This run uses the IHP SG13G2 PDK with a modified .lib file. The gates' delay, capacitance and power values were changed, so the results differ from those of the original IHP SG13G2. The other PDK files (.lef, .gds, wire RC) are unchanged.

[src/rtl/tohost_pkg.sv]
// Shared definitions for the tohost run monitor: FSM encoding and the
// result-word conventions written by test programs to the tohost address.
package tohost_pkg;

  typedef enum logic [1:0] {
    ST_CORE_RST = 2'd0,
    ST_RUN      = 2'd1,
    ST_DONE     = 2'd2
  } state_e;

  // A result word always has bit 0 set; the value 1 alone means pass,
  // otherwise the failing test number sits in the bits above bit 0.
  localparam int unsigned PASS_WORD = 1;
  localparam int unsigned CODE_LSB  = 1;

endpackage

[src/rtl/tohost_decode.sv]
// Per-hart tohost store decode: flags a result write and splits it into
// pass/fail and the failing test number.
module tohost_decode
  import tohost_pkg::*;
#(
  parameter int unsigned       ADDR_W      = 16,
  parameter int unsigned       DATA_W      = 32,
  parameter logic [ADDR_W-1:0] TOHOST_ADDR = 16'h1000
) (
  input  logic              wr_en,
  input  logic [ADDR_W-1:0] wr_addr,
  input  logic [DATA_W-1:0] wr_data,
  input  logic              reported,
  output logic              hit,
  output logic              is_pass,
  output logic [DATA_W-2:0] code
);

  assign hit     = wr_en && (wr_addr == TOHOST_ADDR) && wr_data[0] && !reported;
  assign is_pass = (wr_data == DATA_W'(PASS_WORD));
  assign code    = wr_data[DATA_W-1:CODE_LSB];

endmodule

[src/rtl/tohost_monitor.sv]
// Run controller: pulses core reset, watches every hart's tohost stores,
// and latches the pass/fail/timeout verdict until restarted.
module tohost_monitor
  import tohost_pkg::*;
#(
  parameter int unsigned       NUM_HARTS     = 1,
  parameter int unsigned       ADDR_W        = 16,
  parameter int unsigned       DATA_W        = 32,
  parameter logic [ADDR_W-1:0] TOHOST_ADDR   = 16'h1000,
  parameter int unsigned       TIMEOUT_TICKS = 5000,
  parameter int unsigned       RST_CYCLES    = 2,
  localparam int unsigned      HART_W        = (NUM_HARTS > 1) ? $clog2(NUM_HARTS) : 1
) (
  input  logic                           clk,
  input  logic                           rst,
  input  logic                           restart,
  input  logic [NUM_HARTS-1:0]           wr_en,
  input  logic [NUM_HARTS*ADDR_W-1:0]    wr_addr,
  input  logic [NUM_HARTS*DATA_W-1:0]    wr_data,
  output logic                           core_rst,
  output logic                           done,
  output logic                           pass,
  output logic                           timeout,
  output logic [HART_W-1:0]              fail_hart,
  output logic [DATA_W-2:0]              fail_code,
  output logic [31:0]                    cycles,
  output logic [NUM_HARTS-1:0]           hart_done
);

  localparam int unsigned          RCNT_W    = (RST_CYCLES > 1) ? $clog2(RST_CYCLES) : 1;
  localparam logic [RCNT_W-1:0]    RCNT_LAST = RCNT_W'(RST_CYCLES - 1);
  localparam logic [31:0]          TMO_LAST  = 32'(TIMEOUT_TICKS - 1);
  localparam logic [NUM_HARTS-1:0] ALL_HARTS = '1;

  state_e                 state_q, state_d;
  logic [RCNT_W-1:0]      rcnt_q, rcnt_d;
  logic [31:0]            cycles_q, cycles_d, cycles_inc;
  logic [NUM_HARTS-1:0]   hdone_q, hdone_d, hdone_all;
  logic                   pass_q, pass_d, tmo_q, tmo_d;
  logic [HART_W-1:0]      fhart_q, fhart_d, fail_idx;
  logic [DATA_W-2:0]      fcode_q, fcode_d, fail_val;
  logic [NUM_HARTS-1:0]   hit, is_pass;
  logic [DATA_W-2:0]      code [NUM_HARTS];
  logic                   fail_any;

  for (genvar h = 0; h < NUM_HARTS; h++) begin : g_hart
    tohost_decode #(
      .ADDR_W      (ADDR_W),
      .DATA_W      (DATA_W),
      .TOHOST_ADDR (TOHOST_ADDR)
    ) u_decode (
      .wr_en    (wr_en[h]),
      .wr_addr  (wr_addr[h*ADDR_W +: ADDR_W]),
      .wr_data  (wr_data[h*DATA_W +: DATA_W]),
      .reported (hdone_q[h]),
      .hit      (hit[h]),
      .is_pass  (is_pass[h]),
      .code     (code[h])
    );
  end

  // Lowest-numbered failing hart wins when several fail in one cycle.
  always_comb begin
    fail_any = 1'b0;
    fail_idx = '0;
    fail_val = '0;
    for (int unsigned h = 0; h < NUM_HARTS; h++) begin
      if (hit[h] && !is_pass[h] && !fail_any) begin
        fail_any = 1'b1;
        fail_idx = HART_W'(h);
        fail_val = code[h];
      end
    end
  end

  assign cycles_inc = (&cycles_q) ? cycles_q : cycles_q + 32'd1;
  assign hdone_all  = hdone_q | hit;

  always_comb begin
    state_d  = state_q;
    rcnt_d   = rcnt_q;
    cycles_d = cycles_q;
    hdone_d  = hdone_q;
    pass_d   = pass_q;
    tmo_d    = tmo_q;
    fhart_d  = fhart_q;
    fcode_d  = fcode_q;
    case (state_q)
      ST_CORE_RST: begin
        if (rcnt_q == RCNT_LAST) begin
          state_d  = ST_RUN;
          rcnt_d   = '0;
          cycles_d = '0;
        end else begin
          rcnt_d = rcnt_q + 1'b1;
        end
      end
      ST_RUN: begin
        cycles_d = cycles_inc;
        hdone_d  = hdone_all;
        if (fail_any) begin
          state_d = ST_DONE;
          fhart_d = fail_idx;
          fcode_d = fail_val;
          pass_d  = 1'b0;
        end else if (hdone_all == ALL_HARTS) begin
          state_d = ST_DONE;
          pass_d  = 1'b1;
        end else if ((hit == '0) && (cycles_q >= TMO_LAST)) begin
          // A pass that leaves the run open past the budget defers the
          // watchdog to the next hit-free cycle.
          state_d = ST_DONE;
          tmo_d   = 1'b1;
        end
      end
      ST_DONE: begin
        if (restart) begin
          state_d  = ST_CORE_RST;
          rcnt_d   = '0;
          cycles_d = '0;
          hdone_d  = '0;
          pass_d   = 1'b0;
          tmo_d    = 1'b0;
          fhart_d  = '0;
          fcode_d  = '0;
        end
      end
      default: state_d = ST_CORE_RST;
    endcase
  end

  always_ff @(posedge clk or negedge rst) begin
    if (!rst) begin
      state_q  <= ST_CORE_RST;
      rcnt_q   <= '0;
      cycles_q <= '0;
      hdone_q  <= '0;
      pass_q   <= 1'b0;
      tmo_q    <= 1'b0;
      fhart_q  <= '0;
      fcode_q  <= '0;
    end else begin
      state_q  <= state_d;
      rcnt_q   <= rcnt_d;
      cycles_q <= cycles_d;
      hdone_q  <= hdone_d;
      pass_q   <= pass_d;
      tmo_q    <= tmo_d;
      fhart_q  <= fhart_d;
      fcode_q  <= fcode_d;
    end
  end

  assign core_rst  = (state_q != ST_RUN);
  assign done      = (state_q == ST_DONE);
  assign pass      = pass_q;
  assign timeout   = tmo_q;
  assign fail_hart = fhart_q;
  assign fail_code = fcode_q;
  assign cycles    = cycles_q;
  assign hart_done = hdone_q;

endmodule

[config.mk]
export PLATFORM = ihp-sg13g2
export DESIGN_NAME = tohost_monitor
export DESIGN_NICKNAME = d
export VERILOG_FILES = /design/src/rtl/tohost_pkg.sv /design/src/rtl/tohost_decode.sv /design/src/rtl/tohost_monitor.sv
export SDC_FILE = /design/constraint.sdc
export NUM_CORES = 1
export LEC_CHECK = 0
export BUFFER_PORTS_ARGS = -buffer_cell sg13g2_buf_2
export CAP_MARGIN = 5
export CORE_AREA = 20 20 137 140
export CTS_BUF_LIST = sg13g2_buf_4 sg13g2_buf_8 sg13g2_buf_16
export CTS_CLUSTER_DIAMETER = 100
export DETAILED_ROUTE_END_ITERATION = 16
export DIE_AREA = 0 0 157 160
export LIB_FILES = /design/modified/sg13g2_stdcell_typ_1p20V_25C.lib
export PLACE_DENSITY = 0.89
export SYNTH_ARGS = -nofsm -noshare
export SYNTH_HDL_FRONTEND = slang
export SYNTH_SLANG_ARGS = --single-unit
[constraint.sdc]
create_clock -name clk -period 3.4 [get_ports clk]
set_input_delay 0.51 -clock clk [delete_from_list [all_inputs] [get_ports clk]]
set_output_delay 0.51 -clock clk [all_outputs]
set_load 0.1 [all_outputs]
[ihp-sg13g2_excerpts/config.mk]
# Some lines of ihp-sg13g2/config.mk
# The design's config.mk overrides what is set with ?=.
export DONT_USE_CELLS += \
sg13g2_lgcp_1 \
sg13g2_sighold \
sg13g2_slgcp_1 \
sg13g2_dfrbp_2
export IO_PLACER_V ?= Metal2
export IO_PLACER_H ?= Metal3
export MIN_ROUTING_LAYER    ?= Metal2
export MAX_ROUTING_LAYER    ?= Metal5
[ihp-sg13g2_excerpts/tech.lef]
# Some lines of ihp-sg13g2/lef/sg13g2_tech.lef
LAYER Metal2
  TYPE ROUTING ;
  DIRECTION VERTICAL ;
  PITCH 0.48 ;
  WIDTH 0.20 ;
END Metal2
LAYER Metal3
  TYPE ROUTING ;
  DIRECTION HORIZONTAL ;
  PITCH 0.42 ;
  WIDTH 0.20 ;
END Metal3
LAYER Metal4
  TYPE ROUTING ;
  DIRECTION VERTICAL ;
  PITCH 0.48 ;
  WIDTH 0.20 ;
END Metal4
LAYER Metal5
  TYPE ROUTING ;
  DIRECTION HORIZONTAL ;
  PITCH 0.42 ;
  WIDTH 0.20 ;
END Metal5
# Some lines of ihp-sg13g2/lef/sg13g2_stdcell.lef
SITE CoreSite
  CLASS CORE ;
  SIZE 0.48 BY 3.78 ;
END CoreSite
[ihp-sg13g2_excerpts/setRC.tcl]
# Some lines of ihp-sg13g2/setRC.tcl
# kohm/um and pF/um, for estimates until the routed wires are extracted.
set_layer_rc -layer Metal2 -resistance 2.53519E-03 -capacitance 1.69121E-04
set_layer_rc -layer Metal3 -resistance 1.54329E-03 -capacitance 1.82832E-04
set_layer_rc -layer Metal4 -resistance 6.31424E-04 -capacitance 1.66454E-04
set_layer_rc -layer Metal5 -resistance 6.84051E-04 -capacitance 8.57431E-05
set_wire_rc -signal -resistance 2.07259E-03 -capacitance 1.73072E-04
set_wire_rc -clock -resistance 2.48603E-03 -capacitance 1.44812E-04
[ihp-sg13g2_excerpts/modified/cells.lib]
/* modified .lib: these are not the original PDK's values */
/* Excerpt of the modified library that the flow read. It holds, for a selection of cell families,
   the type with the most total area after synthesis (run 1). Some cells of the worst setup path
   after layout (run 1) are included. Delay tables are given for some arcs of that path, cut to the
   rows and columns near its slews and loads. Of an arc's conditions, only those that set its delay
   on the path are kept. The other tables are samples, cut to their first index points. Everything
   else is left out. */
/* /design/modified/sg13g2_stdcell_typ_1p20V_25C.lib (modified) */
library (sg13g2_stdcell_typ_1p20V_25C) {
  delay_model : table_lookup;
  capacitive_load_unit (1,pf);
  leakage_power_unit : "1pW";
  time_unit : "1ns";
  voltage_unit : "1V";
  nom_voltage : 1.2;
  power_lut_template (POWER_7x7ds1) {
    variable_1 : input_transition_time;
    variable_2 : total_output_net_capacitance;
  }
  lu_table_template (TIMING_DELAY_7x7ds1) {
    variable_1 : input_net_transition;
    variable_2 : total_output_net_capacitance;
  }
  power_lut_template (passive_POWER_7x1ds1) {
    variable_1 : input_transition_time;
  }
  cell (sg13g2_a21oi_1) {
    area : 9.072;
    cell_leakage_power : 157.978;
    pin (Y) {
      direction : "output";
      function : "!((A1*A2)+B1)";
      timing () {
        related_pin : "A1";
        timing_sense : negative_unate;
        timing_type : combinational;
        cell_rise (TIMING_DELAY_7x7ds1) {
          index_1 ("0.0186, 0.0966");
          index_2 ("0.001, 0.0234, 0.039");
          values ( \
            "0.0333062, 0.126879, 0.190803", \
            "0.0515799, 0.149925, 0.214149" \
          );
        }
      }
    }
    pin (A1) {
      direction : "input";
      capacitance : 0.00382768;
      rise_capacitance : 0.00379212;
      fall_capacitance : 0.00386324;
    }
    pin (A2) {
      direction : "input";
      capacitance : 0.00387285;
      rise_capacitance : 0.00393169;
      fall_capacitance : 0.00381401;
    }
    pin (B1) {
      direction : "input";
      capacitance : 0.00365543;
      rise_capacitance : 0.00374498;
      fall_capacitance : 0.00356589;
    }
  }
  cell (sg13g2_and2_1) {
    area : 9.072;
    cell_leakage_power : 178.893;
    pin (X) {
      direction : "output";
      function : "(A*B)";
      timing () {
        related_pin : "A";
        timing_sense : positive_unate;
        timing_type : combinational;
        cell_rise (TIMING_DELAY_7x7ds1) {
          index_1 ("0.0186, 0.0966");
          index_2 ("0.001, 0.0234, 0.039");
          values ( \
            "0.0411044, 0.0837508, 0.110847", \
            "0.0610621, 0.104312, 0.131361" \
          );
        }
      }
    }
    pin (A) {
      direction : "input";
      capacitance : 0.00251713;
      rise_capacitance : 0.00251893;
      fall_capacitance : 0.00251533;
    }
    pin (B) {
      direction : "input";
      capacitance : 0.00251076;
      rise_capacitance : 0.0025636;
      fall_capacitance : 0.00245791;
    }
  }
  cell (sg13g2_buf_1) {
    area : 7.2576;
    cell_leakage_power : 98.1821;
    pin (X) {
      direction : "output";
      function : "A";
      timing () {
        related_pin : "A";
        timing_sense : positive_unate;
        timing_type : combinational;
        cell_rise (TIMING_DELAY_7x7ds1) {
          index_1 ("0.0186, 0.0966, 0.174, 0.3294, 0.6408, 1.263");
          index_2 ("0.0234, 0.039, 0.0648, 0.108");
          values ( \
            "0.0795673, 0.109635, 0.159265, 0.242169", \
            "0.102967, 0.133084, 0.182636, 0.265667", \
            "0.117838, 0.147897, 0.197533, 0.280452", \
            "0.139866, 0.169868, 0.21928, 0.302102", \
            "0.171816, 0.201561, 0.25091, 0.333424", \
            "0.217469, 0.24716, 0.296115, 0.378741" \
          );
        }
      }
    }
    pin (A) {
      direction : "input";
      capacitance : 0.00298767;
      rise_capacitance : 0.0030264;
      fall_capacitance : 0.00294895;
    }
  }
  cell (sg13g2_dfrbpq_1) {
    area : 48.9888;
    cell_leakage_power : 760.669;
    pin (Q) {
      direction : "output";
      function : "IQ";
      timing () {
        related_pin : "CLK";
        timing_sense : non_unate;
        timing_type : rising_edge;
        cell_rise (TIMING_DELAY_7x7ds1) {
          index_1 ("0.0186, 0.0966, 0.174");
          index_2 ("0.001, 0.0234");
          values ( \
            "0.154749, 0.21934", \
            "0.191944, 0.257105", \
            "0.217356, 0.282398" \
          );
        }
      }
    }
    pin (CLK) {
      direction : "input";
      capacitance : 0.00335131;
      rise_capacitance : 0.00359291;
      fall_capacitance : 0.00306944;
      internal_power () {
        rise_power (passive_POWER_7x1ds1) {
          index_1 ("0.0186, 0.0966, 0.174");
          values ( \
            "0.00640714, 0.00618309, 0.0061984" \
          );
        }
      }
    }
    pin (D) {
      direction : "input";
      capacitance : 0.00171774;
      rise_capacitance : 0.00170553;
      fall_capacitance : 0.00172996;
    }
    pin (RESET_B) {
      direction : "input";
      capacitance : 0.00615486;
      rise_capacitance : 0.00616687;
      fall_capacitance : 0.00614484;
    }
    ff (IQ,IQN) {
      clear : "RESET_B'";
      clocked_on : "CLK";
      next_state : "D";
    }
  }
  cell (sg13g2_inv_1) {
    area : 5.4432;
    cell_leakage_power : 64.2633;
    pin (Y) {
      direction : "output";
      function : "!(A)";
      timing () {
        related_pin : "A";
        timing_sense : negative_unate;
        timing_type : combinational;
        cell_rise (TIMING_DELAY_7x7ds1) {
          index_1 ("0.0186, 0.0966, 0.174");
          index_2 ("0.001, 0.0234, 0.039");
          values ( \
            "0.0141896, 0.0585789, 0.0884145", \
            "0.027485, 0.0878915, 0.118916", \
            "0.0341269, 0.111111, 0.145754" \
          );
        }
      }
    }
    pin (A) {
      direction : "input";
      capacitance : 0.00344094;
      rise_capacitance : 0.00350304;
      fall_capacitance : 0.00337885;
    }
  }
  cell (sg13g2_mux2_1) {
    area : 18.144;
    cell_leakage_power : 305.46;
    pin (X) {
      direction : "output";
      function : "(!S*A0)+(S*A1)";
      timing () {
        related_pin : "S";
        timing_sense : negative_unate;
        timing_type : combinational;
        when : "(A0 * !A1)";
        cell_fall (TIMING_DELAY_7x7ds1) {
          index_1 ("0.0966, 0.174");
          index_2 ("0.001, 0.0234");
          values ( \
            "0.118674, 0.164218", \
            "0.133354, 0.178816" \
          );
        }
      }
      internal_power () {
        related_pin : "S";
        rise_power (POWER_7x7ds1) {
          index_1 ("0.0186, 0.0966, 0.174");
          index_2 ("0.001, 0.0234");
          values ( \
            "0.00481069, 0.00501241", \
            "0.00476228, 0.00495377", \
            "0.00474574, 0.00489971" \
          );
        }
      }
    }
    pin (A0) {
      direction : "input";
      capacitance : 0.00280836;
      rise_capacitance : 0.00285124;
      fall_capacitance : 0.00276546;
    }
    pin (A1) {
      direction : "input";
      capacitance : 0.00291346;
      rise_capacitance : 0.00295617;
      fall_capacitance : 0.00287074;
    }
    pin (S) {
      direction : "input";
      capacitance : 0.00510081;
      rise_capacitance : 0.00514756;
      fall_capacitance : 0.00505407;
    }
  }
  cell (sg13g2_nand4_1) {
    area : 10.8864;
    cell_leakage_power : 162.998;
    pin (Y) {
      direction : "output";
      function : "!(A*B*C*D)";
      timing () {
        related_pin : "B";
        timing_sense : negative_unate;
        timing_type : combinational;
        cell_fall (TIMING_DELAY_7x7ds1) {
          index_1 ("0.174, 0.3294, 0.6408");
          index_2 ("0.001, 0.0234");
          values ( \
            "0.0854966, 0.23058", \
            "0.105204, 0.271453", \
            "0.132942, 0.339283" \
          );
        }
      }
    }
    pin (A) {
      direction : "input";
      capacitance : 0.00327297;
      rise_capacitance : 0.00330882;
      fall_capacitance : 0.00323712;
    }
    pin (B) {
      direction : "input";
      capacitance : 0.00343179;
      rise_capacitance : 0.00354196;
      fall_capacitance : 0.00332161;
    }
    pin (C) {
      direction : "input";
      capacitance : 0.00345314;
      rise_capacitance : 0.0035778;
      fall_capacitance : 0.00332848;
    }
    pin (D) {
      direction : "input";
      capacitance : 0.00341925;
      rise_capacitance : 0.00355825;
      fall_capacitance : 0.00328026;
    }
  }
  cell (sg13g2_nor4_1) {
    area : 10.8864;
    cell_leakage_power : 152.636;
    pin (Y) {
      direction : "output";
      function : "!(A+B+C+D)";
      timing () {
        related_pin : "D";
        timing_sense : negative_unate;
        timing_type : combinational;
        cell_rise (TIMING_DELAY_7x7ds1) {
          index_1 ("0.0186, 0.0966");
          index_2 ("0.001, 0.0234");
          values ( \
            "0.076985, 0.367939", \
            "0.1034, 0.395453" \
          );
        }
      }
      internal_power () {
        related_pin : "D";
        rise_power (POWER_7x7ds1) {
          index_1 ("0.0186, 0.0966, 0.174");
          index_2 ("0.001, 0.0234");
          values ( \
            "0.00212919, 0.00231052", \
            "0.00202934, 0.00217389", \
            "0.00208894, 0.00213331" \
          );
        }
      }
    }
    pin (A) {
      direction : "input";
      capacitance : 0.00301662;
      rise_capacitance : 0.00298192;
      fall_capacitance : 0.0030513;
    }
    pin (B) {
      direction : "input";
      capacitance : 0.00303303;
      rise_capacitance : 0.00302381;
      fall_capacitance : 0.00304224;
    }
    pin (C) {
      direction : "input";
      capacitance : 0.00300205;
      rise_capacitance : 0.00301603;
      fall_capacitance : 0.00298806;
    }
    pin (D) {
      direction : "input";
      capacitance : 0.00286092;
      rise_capacitance : 0.0029537;
      fall_capacitance : 0.00276814;
    }
  }
  cell (sg13g2_o21ai_1) {
    area : 9.072;
    cell_leakage_power : 192.493;
    pin (Y) {
      direction : "output";
      function : "!((A1+A2)*B1)";
      timing () {
        related_pin : "A1";
        timing_sense : negative_unate;
        timing_type : combinational;
        cell_rise (TIMING_DELAY_7x7ds1) {
          index_1 ("0.0186, 0.0966, 0.174");
          index_2 ("0.001, 0.0234, 0.039");
          values ( \
            "0.0568153, 0.190083, 0.281336", \
            "0.0810461, 0.217627, 0.309121", \
            "0.0968014, 0.2412, 0.333029" \
          );
        }
      }
    }
    pin (A1) {
      direction : "input";
      capacitance : 0.00364127;
      rise_capacitance : 0.00374131;
      fall_capacitance : 0.00354123;
    }
    pin (A2) {
      direction : "input";
      capacitance : 0.00360785;
      rise_capacitance : 0.00380974;
      fall_capacitance : 0.00340595;
    }
    pin (B1) {
      direction : "input";
      capacitance : 0.0034664;
      rise_capacitance : 0.00356359;
      fall_capacitance : 0.00336921;
    }
  }
  cell (sg13g2_or2_1) {
    area : 9.072;
    cell_leakage_power : 151.661;
    pin (X) {
      direction : "output";
      function : "(A+B)";
    }
    pin (A) {
      direction : "input";
      capacitance : 0.0033575;
      rise_capacitance : 0.00334465;
      fall_capacitance : 0.00337034;
    }
    pin (B) {
      direction : "input";
      capacitance : 0.00312408;
      rise_capacitance : 0.00319459;
      fall_capacitance : 0.00305357;
    }
  }
  cell (sg13g2_or4_1) {
    area : 14.5152;
    pin (X) {
      direction : "output";
      function : "(A+B+C+D)";
      timing () {
        related_pin : "A";
        timing_sense : positive_unate;
        timing_type : combinational;
        cell_fall (TIMING_DELAY_7x7ds1) {
          index_1 ("0.0186, 0.0966");
          index_2 ("0.001, 0.0234");
          values ( \
            "0.160239, 0.235031", \
            "0.182759, 0.257532" \
          );
        }
      }
    }
    pin (A) {
      direction : "input";
      capacitance : 0.00351948;
      rise_capacitance : 0.00353739;
      fall_capacitance : 0.00350156;
    }
    pin (B) {
      direction : "input";
      capacitance : 0.00339612;
      rise_capacitance : 0.00344386;
      fall_capacitance : 0.0033484;
    }
    pin (C) {
      direction : "input";
      capacitance : 0.00335157;
      rise_capacitance : 0.0034209;
      fall_capacitance : 0.00328225;
    }
    pin (D) {
      direction : "input";
      capacitance : 0.00323991;
      rise_capacitance : 0.00338174;
      fall_capacitance : 0.00309809;
    }
  }
  cell (sg13g2_tielo) {
    area : 7.2576;
    cell_leakage_power : 90.8214;
    pin (L_LO) {
      direction : "output";
      function : "0";
    }
  }
}
Results with the modified .lib:
# Word level (Yosys, flattened, before mapping)
# Index checks and enable logic that the tools add are counted.
# Widths: inputs -> output; s select.
[word_totals] register_bits=70 input_bits=52 output_inout_bits=69 wordCells=74
[classes] addsub=2 magnitude_cmp=1 eq_ne=14 mux=28 bitwise=2 n_reduce_logical=19
[op_table] operator="$mux 32" n=3
[op_table] operator="$pmux 32 s3" n=1
[op_table] operator="$mux 31" n=3
[op_table] operator="$pmux 31 s2" n=1
[op_table] operator="$add 32x1->32 const B" n=1
[op_table] operator="$eq 32x1->1 const B" n=1
[op_table] operator="$ge 32x13->1 const B" n=1
[op_table] operator="$reduce_and 32->1" n=1
[op_table] operator="$eq 16x13->1 const B" n=1
[op_table] operator="$ne 2x2->1 const B" n=7
[op_table] operator="$mux 2" n=5
[op_table] operator="$pmux 1 s2" n=5
[op_table] operator="$mux 1" n=9
[op_table] operator="$reduce_and 3->1" n=3
[op_table] operator="$pmux 2 s3" n=1
[op_table] operator="$logic_and 1x1->1" n=5
[op_table] operator="$reduce_and 5->1" n=1
[op_table] operator="$ne 4x4->1 const B" n=1
[op_table] operator="$reduce_and 2->1" n=2
[op_table] operator="$reduce_and 4->1" n=1
[op_table] operator="$reduce_bool 2->1" n=2
[op_table] operator="$ne 3x3->1 const B" n=1
[op_table] operator="$reduce_bool 3->1" n=1
[op_table] operator="$eq 2x1->1 const B" n=1
[op_table] operator="other kinds (7)" n=8

# Depth between registers and ports, before layout
# Gate-level depths: netlist (run 1).
[logic_depth] ltp_word=10 depth_mapped=9 depth_no_buf=6

# Cells and area by module
# A second synthesis (run 1) with hierarchy kept.
[hier_totals] hier_cells=453 area_unflattened_um2=6937.9
[by_module_without_submodules] module="tohost_monitor" instances=1 cells_each=402 area_each_um2=6444.4 seq_area_each_um2=3380.2
[by_module_without_submodules] module="tohost_decode" instances=1 cells_each=51 area_each_um2=493.5 seq_area_each_um2=0.0

# Least setup slack after synthesis (run 1)
# Ideal clock, no wire load.
[synth_timing] kind="register to register" startpoint="register cycles_q[7] (netlist: cycles[7])" endpoint="register cycles_q[24] (netlist: cycles[24])" setup_time_ns=0.117 arrival_time_ns=1.357 t_required_ns=3.283 slack_ns=1.926 path_stages_with_launch=8 path_buffers=2 synth_period_minus_slack_ns=1.474 path_cell_list="dfrbpq_1 -> nand3_1 -> or3_1 -> buf_4 -> nor4_2 -> or2_1 -> buf_2 -> a21o_1"
[synth_between] elab_chain_len=3 word_cells_on_any_way=6 cone_classes="add/sub: 1; eq/ne: 1; mux: 2; reduce/logical: 2"
[synth_rtl] item="start, declared" line="tohost_monitor.sv:37" rtl="logic [31:0] cycles_q, cycles_d, cycles_inc;"
[synth_rtl] item="start signal, assigned" line="tohost_monitor.sv:145" rtl="cycles_q <= cycles_d;"
[synth_rtl] item="$add 32x1->32 or $reduce_and 32->1 (tied branches)" line="tohost_monitor.sv:76" rtl="assign cycles_inc = (&cycles_q) ? cycles_q : cycles_q + 32'd1;"
[synth_rtl] item="$mux 32 or $ne 2x2->1 (tied branches)"
[synth_rtl] item="$pmux 32 s3 or $reduce_and 4->1 (tied branches)"
# Several ways; a longest one is shown, not always the timed one. The select of a mux whose other input is x is not followed.
# A chain may end at the register's enable or synchronous reset.

# Worst setup path in the final report (run 1)
[layout_timing] startpoint="input port wr_addr[6]" endpoint="register fcode_q[25] (netlist: fail_code[25])"
[layout_between] elab_chain_len=8 word_cells_on_any_way=11 cone_classes="eq/ne: 2; mux: 4; reduce/logical: 5"
[layout_rtl] item="start, declared" line="tohost_monitor.sv:18" rtl="input logic [NUM_HARTS*ADDR_W-1:0] wr_addr,"
[layout_rtl] item="$eq 16x13->1 *" line="tohost_decode.sv:19" rtl="assign hit = wr_en && (wr_addr == TOHOST_ADDR) && wr_data[0] && !reported;"
[layout_rtl] item="$logic_and 1x1->1 * (3 in series)" line="tohost_decode.sv:19"
[layout_rtl] item="$logic_and 1x1->1 *" line="tohost_monitor.sv:68" rtl="if (hit[h] && !is_pass[h] && !fail_any) begin"
[layout_rtl] item="$mux 31 or $mux 1 (tied branches)" line="tohost_monitor.sv:68"
[layout_rtl] item="$mux 31 or $ne 2x2->1 (tied branches)"
[layout_rtl] item="$pmux 31 s2 or $reduce_and 3->1 (tied branches)"
[layout_rtl] item="end signal, assigned" line="tohost_monitor.sv:150" rtl="fcode_q <= fcode_d;"
[layout_rtl] item="end, declared" line="tohost_monitor.sv:41" rtl="logic [DATA_W-2:0] fcode_q, fcode_d, fail_val;"
# Mark *: on every way between the ends. The rest lies on a longest branch, timed or not. The select of a mux whose other input is x is not followed.

# Use of the excerpt's cells after synthesis (run 1)
[synth_cell_usage] cell_type="dfrbpq_1" n=69 area_um2=3380.2
[synth_cell_usage] cell_type="mux2_1" n=39 area_um2=707.6
[synth_cell_usage] cell_type="nor4_1" n=48 area_um2=522.5
[synth_cell_usage] cell_type="and2_1" n=41 area_um2=372.0
[synth_cell_usage] cell_type="inv_1" n=59 area_um2=321.1
[synth_cell_usage] cell_type="a21oi_1" n=32 area_um2=290.3
[synth_cell_usage] cell_type="buf_1" n=24 area_um2=174.2
[synth_cell_usage] cell_type="nand4_1" n=15 area_um2=163.3
[synth_cell_usage] cell_type="o21ai_1" n=16 area_um2=145.2
[synth_cell_usage] cell_type="or2_1" n=6 area_um2=54.4
[synth_cell_usage] cell_type="or4_1" n=2 area_um2=29.0
[synth_cell_usage] cell_type="tielo" n=1 area_um2=7.3
[synth_cell_usage] cell_type="other types (18)" n=123 area_um2=1240.6
[synth_cell_usage] cell_type="all cells" n=475 area_um2=7407.8

# Worst setup path after layout (run 1), arc by arc
# Extracted parasitics: loads include the wires, and delays are computed at the effective capacitance, not at the whole load.
[layout_launch] kind="input to register" input_arrival_ns=0.5100
[layout_arcs] cell_type="buf_2" pins="A->X" edges="fall->fall" input_wire_delay_ns=0.0000 input_transition_ns=0.0001 load_cap_pF=0.0050 cell_delay_ns=0.0398
[layout_arcs] cell_type="or4_1" pins="A->X" edges="fall->fall" input_wire_delay_ns=0.0000 input_transition_ns=0.0142 load_cap_pF=0.0040 cell_delay_ns=0.1688
[layout_arcs] cell_type="nor4_1" pins="D->Y" edges="fall->rise" input_wire_delay_ns=0.0000 input_transition_ns=0.0380 load_cap_pF=0.0123 cell_delay_ns=0.2302
[layout_arcs] cell_type="nand4_1" pins="B->Y" edges="rise->fall" input_wire_delay_ns=0.0002 input_transition_ns=0.2755 load_cap_pF=0.0167 cell_delay_ns=0.2094
[layout_arcs] cell_type="nor3_1" pins="C->Y" edges="fall->rise" input_wire_delay_ns=0.0003 input_transition_ns=0.1740 load_cap_pF=0.0304 cell_delay_ns=0.4071
[layout_arcs] cell_type="buf_1" pins="A->X" edges="rise->rise" input_wire_delay_ns=0.0002 input_transition_ns=0.4443 load_cap_pF=0.0298 cell_delay_ns=0.1638
[layout_arcs] cell_type="buf_1" pins="A->X" edges="rise->rise" input_wire_delay_ns=0.0002 input_transition_ns=0.0896 load_cap_pF=0.0449 cell_delay_ns=0.1419
[layout_arcs] cell_type="buf_1" pins="A->X" edges="rise->rise" input_wire_delay_ns=0.0006 input_transition_ns=0.1295 load_cap_pF=0.0436 cell_delay_ns=0.1476
[layout_arcs] cell_type="mux2_1" pins="S->X" edges="rise->fall" input_wire_delay_ns=0.0004 input_transition_ns=0.1260 load_cap_pF=0.0051 cell_delay_ns=0.1326
[layout_capture] arrival_time_ns=2.1534 t_required_ns=3.6420 slack_ns=1.4887

Results with the modified .lib:
==> reports/metrics.cfg, run 1 <==
[placement]
gp_congestion = 0.5343
dpl.hpwl_um = 13410
place_inst = 600
placed_area_um2 = 8479
io_buffers = 119

[synth]
netlist_top_cells_area = dfrbpq_1, mux2_1, nor4_1
synth.most_common_cell = dfrbpq_1
synth_top_flop_cell = dfrbpq_1
synth_cell_types = 30
synth_area_um2 = 7408
avgSynthCellArea_um2 = 15.60
yosysSeqAreaShare_pct = 45.63
yosysWarnings = 1
synth_top_area_share_pct = 45.63
synthCells = 475
synth_seq_cells = 69
yosysTopAreaCell = dfrbpq_1
yosys-top-cells-count = dfrbpq_1, inv_1, nor4_1
syn_nets = 527

[critical_path]
worst_ep_required_time_ns = 3.64
cp_cell_sequence = buf_2 > or4_1 > nor4_1 > nand4_1 > nor3_1 > buf_1 > buf_1 > buf_1 > mux2_1
endpoint_kind = register
crit_fanout = 7
path_delay_family = simple AND/OR/NAND/NOR gates
critPathMaxStageDelay_ns = 0.41
worst-setup-path-type = input port to register
critPathArrivalTime_ns = 2.15
crit_slowest_cell = nor3_1
critPathLaunchType = input port
critPathMostFrequentCell = buf_1
critPathBufInv = 4

[cts]
clkSinkCount = 69
cts_tree = built
cts_resized = 0
hold_buffers = 0
clk_latency_ns = 0.36
h-tree-depth = 4
clk_pin_slew_ns = 0.02
root_buffer = buf_4
cts_made_buffers = 17
cts_max_path_buffers = 2
post-cts-setup-buffers = 0

[sta]
fin_crit_sh_pct = 56.22
maxSlewViolCount = 0
setup_viol_count_final = 0
rsz0062_at_grt = no
fin_crit_ns = 1.911
slew-limit-headroom_pct = 82.28
holdWs_ns = 0.2754
drv_fanout = 1
clock.fmax_mhz = 523.2
finalSetupTns_ns = 0
finalHoldViolations = 0
skew_ns = 0.007900
tightest_slew_ns = 0.4443

[finish]
nets = 671
antenna-diode-count = 0
syn_to_final_growth_pct = 25.25
drive_gt1_share_pct = 22.45
finalNonFillerCells = 628
fin_area_um2 = 9279

[floorplanning]
start_util_pct = 54.20
ios = 121
die_x_um = 157
coreArea_um2 = 13670
rows = 31
die_y_um = 160
tap_cells = 0
die_area_um2 = 25120

[route]
drtIter0Drc = 312
drtPass1Iterations = 4
wl_per_cell_um = 27.79
vias_per_cell = 6.465
ant_nets = 0
num_vias = 4060
drcViolationCount = 0
drt-total-wl_um = 17450

[pwr]
p_sw_mw = 0.7936
ir_worst_vdd_v = 0.002689
p_clk_share_pct = 41.8
p_sw_share_pct = 38.39
p_int_mw = 1.273
leakage_nw = 493.2
power_mw = 2.067
powerDensity_nw_per_um2 = 222.8
p_seq_share_pct = 34.7
p_comb_share_pct = 23.5

[global_route]
gr-total-overflow = 0
grt_antenna_before_repair = 0
grt_pass1_vias = 3912
grt_pass1_wl_um = 26370
grt_usage_pct = 9.270
grt_max_degree = 17

[outcome]
status = finished, violations left
violations = fanout limit

[hold_path]
min_path_type = register to register

[run]
maxCapViolCount = 0

placed cells by master, fill, tap and decap left out, drive strengths merged:
cell,instances
and4,6
and3,5
or2,6
a21oi,32
nand4,15
nor2,28
buf,180
a21o,10
and2,41
dfrbpq,69
nand2,15
a221oi,1
o21ai,16
nand3b,1
nor3,9
inv,70
tielo,1
a22oi,11
nand3,14
nor2b,2
or4,2
nand2b,1
or3,3
nor4,51
mux2,39
power by group through the flow:
| stage | Sequential, mW | Clock [mW] | Combinational, mW |
|---|---|---|---|
| final | 0.717 | 0.864 | 0.487 |
| after global routing | 0.722 | 0.905 | 0.525 |
| after CTS | 0.717 | 0.871 | 0.483 |
| after detailed placement | 0.721 | 0 | 0.475 |
| after global placement | 0.719 | 0 | 0.463 |
| after floorplan | 0.795 | 0 | 0.263 |
registers in the layout (all words and copies together), names as in the netlist:
name	count
cycles	32
timeout	1
state_q	2
hart_done	1
pass	1
fail_code	31
rcnt_q	1
cells by family after synthesis:
family | after synthesis | synth area share (%)
AOI/OAI and AO/OA | 70 | 9.400
muxes | 39 | 9.552
and+or+nand+nor | 199 | 26.55
buffers and inverters | 97 | 8.769
DFF | 69 | 45.63
other | 1 | 0.09797
worst min-delay path, cell delays in order, from the launching register on:
cell	delay [ns]
dfrbpq_1	0.18
nand2_1	0.03
o21ai_1	0.03
metal layers:
metal | global-route usage, % | share of wire (%) | vias up | wire length [um]
Metal1 | - | - | 2016 | -
Metal2 | 24.31 | 51 | 1875 | 8862
Metal3 | 13.84 | 45 | 167 | 7867
Metal4 | 0 | 4.1 | 2 | 710
Metal5 | 0 | 0.069 | - | 12
layout make-up:
class | instances | area (um2)
flip-flops and latches | 69 | 3380
tie cells | 1 | 7.258
inverters | 59 | 321.1
clock buffers | 17 | 740.3
multi-input cells | 308 | 3371
fillers | 630 | 4389
repair buffers | 163 | 1399
clock inverters | 11 | 59.88
through the flow:
stage,util (%),worst slack [ns]
finish,67.89,1.489
global route,67.89,1.415
CTS,67.89,1.523
detailed placement,62.03,1.168
global placement,62.03,1.217
floorplan,-,1.926
final timing paths:
path / slack (ns) / start / end / cells past startpoint
hold / removal: 0.28 / timeout / timeout / 2
max in group asynchronous: 2.51 / rst / fail_code[4] / 4
hold reg to reg: 0.28 / timeout / timeout / 2
min in group asynchronous: 0.35 / rst / cycles[11] / 1
setup reg to reg: 1.57 / state_q[0] / fail_code[25] / 8
setup / recovery: 1.49 / wr_addr[6] / fail_code[25] / 9
(Power assumes the default switching activity.)
==> inputs of run 2 (changes only) <==
--- a/config.mk
+++ b/config.mk
@@ -7,13 +7,13 @@
 export LEC_CHECK = 0
 export BUFFER_PORTS_ARGS = -buffer_cell sg13g2_buf_2
 export CAP_MARGIN = 5
-export CORE_AREA = 20 20 137 140
+export CORE_AREA = 20 20 144 147
 export CTS_BUF_LIST = sg13g2_buf_4 sg13g2_buf_8 sg13g2_buf_16
 export CTS_CLUSTER_DIAMETER = 100
 export DETAILED_ROUTE_END_ITERATION = 16
-export DIE_AREA = 0 0 157 160
+export DIE_AREA = 0 0 164 167
 export LIB_FILES = /design/modified/sg13g2_stdcell_typ_1p20V_25C.lib
-export PLACE_DENSITY = 0.89
+export PLACE_DENSITY = 0.84
 export SYNTH_ARGS = -nofsm -noshare
 export SYNTH_HDL_FRONTEND = slang
 export SYNTH_SLANG_ARGS = --single-unit
==> constraint.sdc (replaced) <==
create_clock -name clk -period 1.6 [get_ports clk]
set_input_delay 0.24 -clock clk [delete_from_list [all_inputs] [get_ports clk]]
set_output_delay 0.24 -clock clk [all_outputs]
set_load 0.1 [all_outputs]
Results with the modified .lib:
==> run 2 against run 1 <==
Against the previous run: the run still ends with fanout limit unresolved; cell count is 1.9% higher; worst hold slack worse by 0.19 ns; count of clock-buffer cells in the layout stayed put; clock power is 110% higher; largest cell class is now multi-input gates; highest routed layer unchanged.
==> reports/metrics.cfg, run 2 (synthesis gave the netlist of run 1 again) <==
[cts]
root_buffer = buf_4
hold_buffers = 0  ; unchanged
clkSinkCount = 69  ; unchanged
post-cts-setup-buffers = 0  ; unchanged
clk_latency_ns = 0.36  ; about the same
cts_max_path_buffers = 2  ; unchanged
clk_pin_slew_ns = 0.02  ; about the same
h-tree-depth = 4  ; unchanged
cts_resized = 0  ; unchanged
cts_made_buffers = 17  ; unchanged
cts_tree = built

[critical_path]
endpoint_kind = output pin
crit_fanout = 8  ; +1
timing.critical_path.from = state_q[0]
critPathLaunchType = register
worst_ep_required_time_ns = 1.36  ; -2.28 ns
r2r_start = cycles[4]
worst-setup-path-type = register to output pin
critPathArrivalTime_ns = 1.20  ; -0.95 ns

[finish]
layout_commonest_cell = buf_2
fin_area_um2 = 9380  ; +1.1%
nets = 683  ; +1.8%
drive_gt1_share_pct = 22.66  ; +0.20 points
syn_to_final_growth_pct = 26.62
antenna-diode-count = 0  ; unchanged
n_fill_cell = 733  ; +16%
seq_area_um2 = 3380  ; unchanged
multi_input_area_um2 = 3382  ; +0.32%
largest_reg_flops = 32  ; unchanged
most-common-layout-cells = buf_2, inv_1, dfrbpq_1

[floorplanning]
ios = 121  ; unchanged
die_y_um = 167  ; +4.4%
rows = 32  ; +3.2%
die_x_um = 164  ; +4.5%
start_util_pct = 49.45  ; -4.7 points
tap_cells = 0  ; unchanged
coreArea_um2 = 14980  ; +9.6%
die_area_um2 = 27390  ; +9.0%

[hold_path]
min_path_type = input port to asynchronous set/reset pin

[sta]
skew_ns = 0.01218  ; +0.004283 ns
maxSlewViolCount = 0  ; unchanged
holdWs_ns = 0.08856  ; -0.1868 ns
drv_fanout = 1  ; unchanged
fin_crit_ns = 1.444
setup_viol_count_final = 0  ; unchanged
finalHoldViolations = 0  ; unchanged
fin_crit_sh_pct = 90.27
slew-limit-headroom_pct = 83.49  ; +1.2 points
tightest_slew_ns = 0.4140  ; -0.03031 ns
rsz0062_at_grt = no
clock.fmax_mhz = 692.4

[global_route]
grt_max_degree = 17  ; unchanged
metal4_usage_pct = 0.2595  ; +0.26 points
grt_pass1_wl_um = 27770  ; +5.3%
gr-usage-metal3_pct = 13.88  ; +0.035 points
grt_pass1_vias = 4058  ; +3.7%
gr-total-overflow = 0  ; unchanged
busiest_layer = Metal2
grt_antenna_before_repair = 0  ; unchanged
grt_usage_pct = 8.843  ; -0.43 points
grtUsagemetal2_pct = 22.07  ; -2.2 points

[route]
wl_per_cell_um = 28.18  ; +1.4%
ant_nets = 0  ; unchanged
vias_per_cell = 6.358  ; -1.7%
wl_metal3_um = 8378  ; +6.5%
dr_wl_metal4_um = 1005  ; +42%
drt-total-wl_um = 18040  ; +3.3%
drcViolationCount = 0  ; unchanged
drtIter0Drc = 281  ; -9.9%
num_vias = 4069  ; +0.22%
drtPass1Iterations = 5  ; +1
wl_metal2_um = 8644  ; -2.5%

[placement]
gp_congestion = 0.5147  ; -3.7%
placed_area_um2 = 8569  ; +1.1%
dpl.hpwl_um = 14110  ; +5.2%
io_buffers = 119  ; unchanged

[pwr]
powerDensity_nw_per_um2 = 468.9  ; +110%
leakage_nw = 612.2  ; +24%
power_mw = 4.399  ; +110%
ir_worst_vdd_v = 0.01096  ; +310%

[outcome]
violations = fanout limit
status = finished, violations left

[run]
maxCapViolCount = 0  ; unchanged

[run 2: changes by cell type in the layout (fill, tap and decap cells not counted), sizes merged]
cell  previous run  this run
buf            180       192
[run 2: final cells by class]
type | count | area share [%]
clock inverter | 11 | 0.6383
sequential | 69 | 36.03
multi-input combinational | 308 | 36.05
clock buffer | 17 | 7.892
inverter | 59 | 3.424
tie | 1 | 0.07737
timing repair buffer | 175 | 15.88
[run 2: per-layer routing]
layer,part of all wire [%],vias up
Metal5,0.039,-
Metal4,5.6,4
Metal3,46,189
Metal2,48,1839
Metal1,-,2037
[run 2: path summary, 6_finish.rpt]
| kind | end | cells after the start | slack [ns] |
|---|---|---|---|
| min in group clk | fail_code[2] | 4 | 0.09 |
| worst min register to register | timeout | 2 | 0.27 |
| worst min-delay path | cycles[19] | 1 | 0.09 |
| max in group asynchronous | cycles[9] | 3 | 1.09 |
| worst max register to register | cycles[25] | 6 | 0.23 |
| worst max-delay path | core_rst | 6 | 0.16 |
[run 2: where the power goes]
group          internal [mW]  switching [mW]  total, mW
logic                  0.187           0.842       1.03
registers               1.43          0.0895       1.52
clock network           1.09           0.756       1.85
total                   2.71            1.69       4.40
[run 2: critical path, cell delays in order (launching register included)]
cell and delay (ns):
dfrbpq_1 0.24, inv_1 0.06, nor2_1 0.10, inv_1 0.06, buf_1 0.11, buf_1 0.12
buf_2 0.15
[run 2: per-stage QoR]
step / setup slack, ns / util [%] / setup TNS [ns] / cells
after global routing: 0.05619 / 62.62 / 0 / 640
after detailed placement: -0.1087 / 57.21 / -2.677 / 612
after CTS: 0.08535 / 62.55 / 0 / 640
after floorplan: 0.1262 / - / 0 / 475
final: 0.1557 / 62.62 / 0 / 640
after global placement: -0.1063 / 57.21 / -2.579 / 612
==> inputs of run 3 (changes only) <==
--- a/config.mk
+++ b/config.mk
@@ -12,6 +12,7 @@
 export CTS_CLUSTER_DIAMETER = 100
 export DETAILED_ROUTE_END_ITERATION = 16
 export DIE_AREA = 0 0 164 167
+export GPL_TIMING_DRIVEN = 0
 export LIB_FILES = /design/modified/sg13g2_stdcell_typ_1p20V_25C.lib
 export PLACE_DENSITY = 0.84
 export SYNTH_ARGS = -nofsm -noshare
==> constraint.sdc (replaced) <==
create_clock -name clk -period 1.2 [get_ports clk]
set_input_delay 0.18 -clock clk [delete_from_list [all_inputs] [get_ports clk]]
set_output_delay 0.18 -clock clk [all_outputs]
set_load 0.1 [all_outputs]
Results with the modified .lib:
==> run 3 against run 2 <==
Against the previous run: the run still ends with fanout limit unresolved; flip-flop and latch count unchanged; critical path depth up 4; cell area grew 11%; die area stayed put; critical path type is now register to register; critical endpoint is now cycles[17]; largest power group unchanged.
==> reports/metrics.cfg, run 3 (synthesis gave the netlist of run 1 again) <==
[sta]
setup_slack_ns = 0.01404  ; -0.1417 ns
clock.fmax_mhz = 843.2
finalHoldViolations = 0  ; unchanged
drv_fanout = 1  ; unchanged
fin_crit_sh_pct = 98.83
rsz0062_at_grt = yes
setup_viol_count_final = 0  ; unchanged
skew_ns = 0.009032  ; -0.003151 ns
slew-limit-headroom_pct = 83.17  ; -0.32 points
finalSetupTns_ns = 0  ; unchanged
tightest_slew_ns = 0.4220  ; +0.008002 ns
fin_crit_ns = 1.186
maxSlewViolCount = 0  ; unchanged

[finish]
n_fill_cell = 625  ; -15%
layout_commonest_cell = buf_2
antenna-diode-count = 0  ; unchanged
largest_reg_flops = 32  ; unchanged
most-common-layout-cells = buf_2, buf_1, inv_1
finalNonFillerCells = 711  ; +11%
nets = 751  ; +10%
syn_to_final_growth_pct = 40.53
finish.utilization_pct = 69.50  ; +6.9 points
seq_area_um2 = 3440  ; +1.8%
drive_gt1_share_pct = 31.93  ; +9.3 points
fin_area_um2 = 10410  ; +11%
multi_input_area_um2 = 3496  ; +3.4%

[cts]
clk_latency_ns = 0.35  ; about the same
clk_pin_slew_ns = 0.02  ; about the same
cts_tree = built
hold_buffers = 0  ; unchanged
cts_max_path_buffers = 2  ; unchanged
clkSinkCount = 69  ; unchanged
h-tree-depth = 4  ; unchanged
root_buffer = buf_4
cts_made_buffers = 17  ; unchanged

[route]
vias_per_cell = 6.501  ; +2.2%
drtIter0Drc = 398  ; +42%
num_vias = 4622  ; +14%
ant_nets = 0  ; unchanged
drt-total-wl_um = 21340  ; +18%
drtPass1Iterations = 4  ; -1
wl_per_cell_um = 30.02  ; +6.5%
drcViolationCount = 0  ; unchanged

[floorplanning]
rows = 32  ; unchanged
die_x_um = 164  ; unchanged
tap_cells = 0  ; unchanged
coreArea_um2 = 14980  ; unchanged
die_y_um = 167  ; unchanged
die_area_um2 = 27390  ; unchanged
start_util_pct = 49.45  ; unchanged
ios = 121  ; unchanged

[critical_path]
crit_fanout = 6  ; -2
path_delay_family = buffers and inverters
cp_cell_sequence = buf_4 > buf_2 > mux2_1 > a21o_1 > nor4_2 > nor2_2 > buf_1 > buf_2 > buf_1 > o21ai_1
worst-setup-path-type = register to register
crit_slowest_cell = nor4_2
critPathBufInv = 5  ; unchanged
rrSetupSlack_ns = 0.01  ; -0.22 ns
critPathArrivalTime_ns = 1.41  ; +0.21 ns
worst_ep_required_time_ns = 1.43  ; +0.07 ns
endpoint_kind = register
critPathLaunchType = register
critPathMaxStageDelay_ns = 0.19  ; -0.05 ns

[hold_path]
min_path_type = input port to register

[placement]
io_buffers = 119  ; unchanged
gp_congestion = 0.5193  ; +0.89%
dpl.hpwl_um = 14640  ; +3.8%
pre_cts_ws_ns = -0.3510  ; -0.2423 ns
placed_area_um2 = 8836  ; +3.1%
place_inst = 632  ; +3.3%

[pwr]
leakage_nw = 542.1  ; -11%
powerDensity_nw_per_um2 = 635.3  ; +35%
ir_worst_vdd_v = 0.01528  ; +39%

[outcome]
violations = fanout limit
status = finished, violations left

[global_route]
grt_usage_pct = 9.723  ; +0.88 points
grt_pass1_vias = 4309  ; +6.2%
grt_pass1_wl_um = 30400  ; +9.5%
gr-total-overflow = 0  ; unchanged
grt_max_degree = 17  ; unchanged
grt_antenna_before_repair = 0  ; unchanged

[run]
maxCapViolCount = 0  ; unchanged

-- run 3: through the flow --
step	hold slack, ns	power [mW]
finish	0.03567	6.614
global route	0.01394	6.864
CTS	0.001991	6.397
detailed placement	0.2787	3.546
global placement	0.2699	3.409
floorplan	0.2559	3.006
-- run 3: timing repair --
| item | CTS | global route |
|---|---|---|
| setup endpoints to repair | 62 | 61 |
| gates resized for setup | 40 | 27 |
| endpoints found under the hold margin | 0 | 0 |
| pin swaps | 4 | 11 |
| setup buffers | 18 | 35 |
-- run 3: worst paths after layout --
check	end	start	depth (start not counted)
setup / recovery	cycles[17]	state_q[1]	10
hold / removal	fail_code[27]	wr_data[28]	4
setup reg to reg	cycles[17]	state_q[1]	10
hold reg to reg	rcnt_q	rcnt_q	1
max in group asynchronous	rcnt_q	rst	5
min in group asynchronous	state_q[0]	rst	3
-- run 3: power by group --
| group | switching (mW) | internal (mW) | total (mW) |
|---|---|---|---|
| Sequential | 0.0667 | 1.92 | 1.99 |
| Clock | 1.04 | 1.46 | 2.49 |
| Combinational | 1.49 | 0.643 | 2.13 |
| Total | 2.59 | 4.02 | 6.61 |
-- run 3: per-layer routing --
layer / part of all wire, % / up-vias / global-route usage, % / wire [um]
Metal5: 0.27 / - / 0 / 57
Metal4: 8.4 / 6 / 0.9244 / 1793
Metal3: 43 / 276 / 15.01 / 9243
Metal2: 48 / 2164 / 23.94 / 10250
Metal1: - / 2176 / - / -
-- run 3: tightest hold or removal path, stage by stage --
cell and delay [ns]:
buf_2 0.05, inv_1 0.02, nor4_1 0.04, mux2_1 0.07
-- run 3: cell type report --
cell class              instances  area share [%]
plain buffers                  35           3.381
clock buffers                  17           7.111
clock inverters                14          0.7320
inverters                      59           3.154
multi-input cells             308           33.58
flip-flops and latches         69           33.04
tie cells                       1         0.06971
repair buffers                208           18.93
